--- config.mk ---
export PLATFORM = ihp-sg13g2
export DESIGN_NAME = pc_fetch_unit
export DESIGN_NICKNAME = d
export VERILOG_FILES = /design/src/rtl/pc_fetch_unit_pkg.sv /design/src/rtl/pc_fetch_unit_pc_incrementer.sv /design/src/rtl/pc_fetch_unit.sv
export SDC_FILE = /design/constraint.sdc
export NUM_CORES = 1
export LEC_CHECK = 0
export ABC_AREA = 1
export BUFFER_PORTS_ARGS = -buffer_cell sg13g2_buf_4
export CAP_MARGIN = 0
export CORE_MARGIN = 35
export CORE_UTILIZATION = 26
export CTS_CLUSTER_DIAMETER = 30
export CTS_CLUSTER_SIZE = 6
export DETAILED_ROUTE_END_ITERATION = 12
export PLACE_DENSITY = 0.58
export SLEW_MARGIN = 10
export SYNTH_ARGS = -nofsm -noshare
export SYNTH_HDL_FRONTEND = slang
export SYNTH_SLANG_ARGS = --single-unit
--- constraint.sdc ---
create_clock -name clk -period 2.96 [get_ports clk]
set_clock_uncertainty 0.1 [all_clocks]
set_input_delay 0.592 -clock clk [delete_from_list [all_inputs] [get_ports clk]]
set_output_delay 0.592 -clock clk [all_outputs]
set_load 0.02 [all_outputs]
--- src/rtl/pc_fetch_unit_pkg.sv ---
// Shared types for the PC / instruction-fetch sequencer.
// State encodings, reset PC default and branch-type codes.
package pc_fetch_unit_pkg;

  typedef enum logic [1:0] {
    ST_FETCH = 2'd0,
    ST_WAIT  = 2'd1,
    ST_EXEC  = 2'd2,
    ST_STOP  = 2'd3
  } state_e;

  localparam logic [31:0] RESET_PC_DEF = 32'h0000_0000;

  typedef enum logic [2:0] {
    BR_NB  = 3'b000,
    BR_BR  = 3'b001,
    BR_BMI = 3'b010,
    BR_BPL = 3'b011,
    BR_BZ  = 3'b100
  } br_type_e;

  function automatic logic word_aligned(
    input logic [1:0] lsb
  );
    return lsb == 2'b00;
  endfunction

endpackage

--- src/rtl/pc_fetch_unit_pc_incrementer.sv ---
// Sequential-PC adder feeding the branch unit.
// Wraps modulo 2^ADDR_W.
module pc_incrementer #(
  parameter int ADDR_W = 32
) (
  input  logic [ADDR_W-1:0] pc,
  output logic [ADDR_W-1:0] pc_plus_4
);

  assign pc_plus_4 = pc + ADDR_W'(4);

endmodule

--- src/rtl/pc_fetch_unit.sv ---
// PC holder and fetch sequencer: FETCH -> WAIT -> EXEC, with
// terminal STOP on halt or misaligned branch target.
module pc_fetch_unit
  import pc_fetch_unit_pkg::*;
#(
  parameter int                ADDR_W   = 32,
  parameter logic [ADDR_W-1:0] RESET_PC = ADDR_W'(RESET_PC_DEF)
) (
  input  logic              clk,
  input  logic              rst,
  input  logic              stall,
  output logic              imem_req,
  output logic [ADDR_W-1:0] imem_addr,
  input  logic [31:0]       imem_rdata,
  input  logic              imem_valid,
  output logic [31:0]       instr,
  output logic              instr_valid,
  output logic [ADDR_W-1:0] pc,
  output logic [ADDR_W-1:0] pc_plus_4,
  input  logic [ADDR_W-1:0] npc,
  input  logic              exec_done,
  input  logic              halt,
  output logic              halted,
  output logic              fault,
  output logic [31:0]       instret
);

  state_e            state_q, state_d;
  logic [ADDR_W-1:0] pc_q, pc_d;
  logic [31:0]       instr_q, instr_d;
  logic              instr_valid_q, instr_valid_d;
  logic              imem_req_q, imem_req_d;
  logic              halted_q, halted_d;
  logic              fault_q, fault_d;
  logic [31:0]       instret_q, instret_d;

  pc_incrementer #(
    .ADDR_W(ADDR_W)
  ) u_inc (
    .pc       (pc_q),
    .pc_plus_4(pc_plus_4)
  );

  always_comb begin
    state_d       = state_q;
    pc_d          = pc_q;
    instr_d       = instr_q;
    instr_valid_d = instr_valid_q;
    imem_req_d    = imem_req_q;
    halted_d      = halted_q;
    fault_d       = fault_q;
    instret_d     = instret_q;
    unique case (state_q)
      ST_FETCH: begin
        if (!stall) begin
          state_d    = ST_WAIT;
          imem_req_d = 1'b1;
        end
      end
      ST_WAIT: begin
        if (imem_valid) begin
          instr_d       = imem_rdata;
          instr_valid_d = 1'b1;
          imem_req_d    = 1'b0;
          state_d       = ST_EXEC;
        end
      end
      ST_EXEC: begin
        if (exec_done) begin
          instr_valid_d = 1'b0;
          // A misaligned target wins over halt and retires nothing.
          if (!word_aligned(npc[1:0])) begin
            fault_d = 1'b1;
            state_d = ST_STOP;
          end else begin
            pc_d      = npc;
            instret_d = instret_q + 32'd1;
            if (halt) begin
              halted_d = 1'b1;
              state_d  = ST_STOP;
            end else begin
              state_d = ST_FETCH;
            end
          end
        end
      end
      ST_STOP: begin
        imem_req_d    = 1'b0;
        instr_valid_d = 1'b0;
      end
      default: state_d = ST_FETCH;
    endcase
  end

  always_ff @(posedge clk) begin
    if (rst) begin
      state_q       <= ST_FETCH;
      pc_q          <= RESET_PC;
      instr_q       <= '0;
      instr_valid_q <= 1'b0;
      imem_req_q    <= 1'b0;
      halted_q      <= 1'b0;
      fault_q       <= 1'b0;
      instret_q     <= '0;
    end else begin
      state_q       <= state_d;
      pc_q          <= pc_d;
      instr_q       <= instr_d;
      instr_valid_q <= instr_valid_d;
      imem_req_q    <= imem_req_d;
      halted_q      <= halted_d;
      fault_q       <= fault_d;
      instret_q     <= instret_d;
    end
  end

  assign imem_req    = imem_req_q;
  assign imem_addr   = pc_q;
  assign pc          = pc_q;
  assign instr       = instr_q;
  assign instr_valid = instr_valid_q;
  assign halted      = halted_q;
  assign fault       = fault_q;
  assign instret     = instret_q;

endmodule

==> results_dict.tcl, run 1 <==
set metrics [dict create \
    status "complete, but fails checks" \
    violations "fanout limit" \
    gp_congestion 0.6152 \
    setup_slack_ps 132.7 \
    grt.total_usage_pct 5.475 \
    synth_cells 601 \
    hold_buffers 0 \
    ctsHtreeMaxLevel 4 \
    yosys_warnings 1 \
    finalSetupViolations 0 \
    dpl_worst_slack_ps 24.12 \
    r2r_start "state_q[1]$_SDFFE_PP0P_" \
    path_max_fanout 6 \
    yosys.area.top_type "dfrbpq_1" \
    fin_crit_sh_pct 95.52 \
    r2r_setup_slack_ps 590 \
    core-area_um2 33970 \
    antennaDiodeCount 0 \
    worst_slew_margin_rel_pct 88.27 \
    multiInputGateArea_um2 3155 \
    fin_util_pct 41.52 \
    dp_hpwl_mm 23.83 \
    startpoint_type "flip-flop" \
    ys.flop_type "dfrbpq_1" \
    wl_per_cell_um 28.88 \
    synth_seq_cells 102 \
    nets 1022 \
    cts-root-buf "buf_8" \
    initialDrtViolationCount 125 \
    max_cap_violations 0 \
    drtAntennaViolNets 0 \
    synthTopCellsByCount "dfrbpq_1 (102), inv_1 (101), a21oi_1 (73), o21ai_1 (70), buf_1 (60)" \
    hold_end "halted$_SDFFE_PP0P_" \
    slew_viol_final 0 \
    wl_metal4_um 46 \
    critPathCaptureType "primary output" \
    criticalPathCategory "reg2out" \
    leakage_uw 1.339 \
    min-delay-start "halted$_SDFFE_PP0P_" \
    grt_max_degree 17 \
    grt_pass1_wl_mm 39.31 \
    synth_top_cell_area_share_pct 54.72 \
    power_density_nw_per_um2 279.1 \
    crit_required_ps 2270 \
    clockBufferDepth 2 \
    period_minus_slack_ps 2827 \
    drv_fanout 1 \
    max_freq_mhz 353.7 \
    clkSinkCount 102 \
    register_area_um2 5004 \
    final_cells 960 \
    worstPathArrival_ps 2140 \
    ios 234 \
    ys_seq_area_share_pct 54.72 \
    worst_pin_slew_ps 294.0 \
    die-area_um2 66260 \
    vias 4639 \
    synth.most_common_cell "dfrbpq_1" \
    die_x_um 257.4 \
    grt_pass1_vias 5020 \
    start_util_pct 26.89 \
    cts_buffers 17 \
    hold_slack_ps 184.1 \
    grt_antenna_before_repair 0 \
    drcViolationCount 0 \
    hold_viol 0 \
    floorplan.rows 48 \
    clk_pin_slew_ps 30 \
    peakVddDrop_mv 2.303 \
    min_path_cells 2 \
    detail_route.vias_per_cell 4.832 \
    dr_wl_metal3_mm 14.24 \
    first_pass_iters 4 \
    cts_tree "done" \
    fillers 2151 \
    area_growth_pct 54.44 \
    synth_cell_type_count 24 \
    worstReg2RegEnd "instret[30]$_SDFFE_PP0P_" \
    clk_latency_ps 300 \
    overflow 0 \
    tap_cells 0 \
    syn_area_per_cell_um2 15.19 \
    synth.cell_area_um2 9132 \
    portBuffers 233 \
    die_h_um 257.4 \
    netlist_top_cells_area "dfrbpq_1 (55%), a21oi_1 (7.3%), o21ai_1 (7.0%)" \
    metal2Wirelength_mm 13.44 \
    hold_path.class "reg2reg" \
    r2r_cells 18 \
    wl_mm 27.73 \
    dp_cells 913 \
    rsz0062_at_grt "true" \
    drive_gt1_share_pct 29.06 \
]
## cell type report
cell class                 instances  share of cell area, %
clock buffer                      17                  5.313
timing repair buffer             292                  27.27
inverter                         101                  3.924
multi-input combinational        336                  22.37
clock inverter                    10                 0.3860
sequential                       102                  35.48
tie                              102                  5.249
## what timing repair did
item / in CTS / in global routing
setup endpoints to repair: 7 / 10
pin swaps: 6 / 10
endpoints found under the hold margin: 0 / 0
setup buffers: 16 / 5
resized for setup: 3 / 12
## flip-flops by register name, indices dropped and copies added, names as in the netlist
name         cells
state_q          2
instr_valid      1
imem_addr       32
fault            1
halted           1
instret         32
imem_req         1
instr           32
## logic make-up after synthesis
logic type	count (synthesis)	synth area share (%)
compound gates	145	14.48
xor+xnor	22	3.497
buf+inv	162	10.89
simple gates	169	16.33
other cells	1	0.07948
flops	102	54.72
## stage by stage
stage	power, uW	TNS, ps	cell area [um2]
after detailed placement	2719	0	13090
after CTS	3995	0	14030
after global routing	4101	-549.9	14100
after global placement	2716	0	13090
final	3936	0	14100
after floorplan	2394	0	9865
## layer usage
metal	vias to the layer above	track usage (%)	part of all wire (%)
Metal1	2604	-	-
Metal2	2022	11.96	48
Metal3	13	10.08	51
Metal4	0	0	0.17
Metal5	-	0	0
## report_power, final
| part | switching (uW) | internal (uW) |
|---|---|---|
| Clock | 422 | 819 |
| Combinational | 319 | 262 |
| Sequential | 60.3 | 2050 |
## worst max path at each step
stage                                    startpoint  cells past startpoint             to  slack (ps)
final                     imem_addr[3]$_SDFFE_PP0P_                     15  pc_plus_4[30]         130
after floorplan           imem_addr[3]$_SDFFE_PP0P_                     12  pc_plus_4[29]         210
after CTS                 imem_addr[4]$_SDFFE_PP0P_                     14  pc_plus_4[31]           1
after detailed placement  imem_addr[2]$_SDFFE_PP0P_                     13  pc_plus_4[31]          20
after global placement    imem_addr[2]$_SDFFE_PP0P_                     13  pc_plus_4[30]          90
after global routing      imem_addr[3]$_SDFFE_PP0P_                     14  pc_plus_4[30]        -120
## cells in the final DEF, fill, tap and decap left out, types with 6 or more instances in the layout
master / instances
buf_16: 16
dfrbpq_1: 98
inv_1: 109
tiehi: 102
a21oi_1: 73
buf_4: 231
nor2_2: 7
nand3_1: 13
nor3_2: 6
nand4_1: 12
nor3_1: 35
o21ai_1: 70
nor2_1: 45
xnor2_1: 21
nand2_1: 28
buf_1: 57
## worst max-delay path, stage by stage (launching register included)
cell and delay (ps):
dfrbpq_2 190, nand2_2 60, nor3_2 110, nand4_1 160, nor3_2 120, nand4_1 150, nor3_2 120, nand4_1 170
nor3_2 120, nand3_1 130, nor3_2 120, buf_8 110, nand3_1 60, nand2_1 60, nand2_2 60, buf_8 90
Power figures use the tool's default switching activity.
==> run 2, diff against run 1 <==
==> constraint.sdc (replaced) <==
create_clock -name clk -period 2.9 [get_ports clk]
set_clock_uncertainty 0.1 [all_clocks]
set_input_delay 0.58 -clock clk [delete_from_list [all_inputs] [get_ports clk]]
set_output_delay 0.58 -clock clk [all_outputs]
set_load 0.02 [all_outputs]
==> results_dict.tcl, run 2 (same netlist as run 1, synthesis figures left out) <==
set metrics [dict create \
    portBuffers 233 \
    overflow 0 \
    wl_metal4_um 63 \
    status "complete, but fails checks" \
    die_x_um 257.4 \
    ctsHtreeMaxLevel 4 \
    cts_tree "done" \
    antennaDiodeCount 0 \
    mostFrequentLayoutCells "buf_4 (232), inv_1 (109), tiehi (102)" \
    finalSetupViolations 0 \
    clkPwrFrac_pct 31.6 \
    drcViolationCount 0 \
    dr_wl_metal3_mm 14.22 \
    rsz0062_at_grt "true" \
    vias 4571 \
    nets 1019 \
    start_util_pct 26.89 \
    cts-root-buf "buf_8" \
    wl_per_cell_um 29.05 \
    grt_max_degree 17 \
    drtAntennaViolNets 0 \
    fin_crit_sh_pct 94.80 \
    grt_antenna_before_repair 0 \
    max_freq_mhz 363.8 \
    drive_gt1_share_pct 29.26 \
    violations "fanout limit" \
    critPathCaptureType "primary output" \
    core-area_um2 33970 \
    fillers 2170 \
    tap_cells 0 \
    crit_required_ps 2220 \
    clk_pin_slew_ps 30 \
    swShare_pct 20.43 \
    fin_util_pct 41.45 \
    grt_pass1_vias 4850 \
    die_h_um 257.4 \
    ios 234 \
    floorplan.rows 48 \
    startpoint_type "flip-flop" \
    grt_pass1_wl_mm 38.49 \
    dp_hpwl_mm 23.96 \
    drv_fanout 1 \
    first_pass_iters 4 \
    area_growth_pct 54.16 \
    hold_slack_ps 186.6 \
    clockBufferDepth 2 \
    hold_path.class "reg2reg" \
    grt.total_usage_pct 5.395 \
    clk_latency_ps 300 \
    leakage_uw 1.335 \
    max_cap_violations 0 \
    cts_buffers 17 \
    setup_tns_ps 0 \
    hold_buffers 0 \
    final_common_cell "buf_4" \
    hold_viol 0 \
    clkSinkCount 102 \
    worst_pin_slew_ps 396.0 \
    die-area_um2 66260 \
    pwr-share-comb_pct 14.7 \
    criticalPathCategory "reg2out" \
    metal2Wirelength_mm 13.51 \
    power_uw 4021 \
    seqPwrFrac_pct 53.7 \
    path_max_fanout 6 \
    dp_cells 911 \
    wl_mm 27.80 \
    power_density_nw_per_um2 285.6 \
    power.internal_uw 3198 \
    detail_route.vias_per_cell 4.776 \
    period_minus_slack_ps 2749 \
    worst_slew_margin_rel_pct 84.21 \
    worstPathArrival_ps 2070 \
    slew_viol_final 0 \
    power.switching_uw 821.5 \
    peakVddDrop_mv 3.156 \
    initialDrtViolationCount 172 \
    gp_congestion 0.6151 \
    final_cells 957 \
]
-- run 2: final cells by class --
class	instances	area [um2]	share of cell area, %
clock buffers	17	749.3	5.323
clock inverters	10	54.43	0.3866
inverters	101	557.0	3.957
multi-input cells	336	3155	22.41
flip-flops and latches	102	5004	35.55
tie cells	102	740.3	5.258
repair buffers	289	3818	27.12
-- run 2: per-stage QoR --
stage / worst slack [ps] / instance area (um2)
2_1_floorplan: 166.0 / 9865
3_3_place_gp: 107.7 / 13070
3_5_place_dp: 56.96 / 13070
4_1_cts: 5.542 / 14020
5_1_grt: -45.71 / 14080
6_report: 150.9 / 14080
-- run 2: repair_timing --
action | 4_1_cts | 5_1_grt
gates resized for setup | 7 | 8
endpoints found under the setup margin | 6 | 9
pin swaps | 7 | 8
gates cloned | 0 | 0
setup buffers | 16 | 3
-- run 2: power by group through the flow --
stage	combinational, uW	sequential [uW]	clock (uW)
CTS	602	2160	1310
global route	646	2170	1360
global placement	598	2170	0
floorplan	220	2220	0
detailed placement	598	2180	0
finish	592	2160	1270
-- run 2: routing by layer --
| metal | track usage [%] | part of all wire [%] | vias to the layer above |
|---|---|---|---|
| Metal1 | - | - | 2591 |
| Metal2 | 11.75 | 49 | 1967 |
| Metal3 | 9.965 | 51 | 13 |
| Metal4 | 0 | 0.23 | 0 |
| Metal5 | 0 | 0 | - |
-- run 2: worst paths after layout --
check	cells past startpoint	from	to	slack (ps)
max	15	imem_addr[4]$_SDFFE_PP0P_	pc_plus_4[31]	150
min	2	instr[2]$_SDFFE_PP0P_	instr[2]$_SDFFE_PP0P_	190
max reg2reg	18	state_q[1]$_SDFFE_PP0P_	instret[30]$_SDFFE_PP0P_	530
min reg2reg	2	instr[2]$_SDFFE_PP0P_	instr[2]$_SDFFE_PP0P_	190
-- run 2: critical path, stage by stage, from the launching register on --
cell and delay (ps):
dfrbpq_2 200, inv_4 40, nor3_2 110, nand4_1 150
nor3_2 120, nand4_1 130, nor3_2 110, nand4_1 170
nor3_2 120, nand3_1 120, nor3_2 120, buf_8 110
nand3_1 60, nand2_1 50, nand2_2 60, buf_8 90
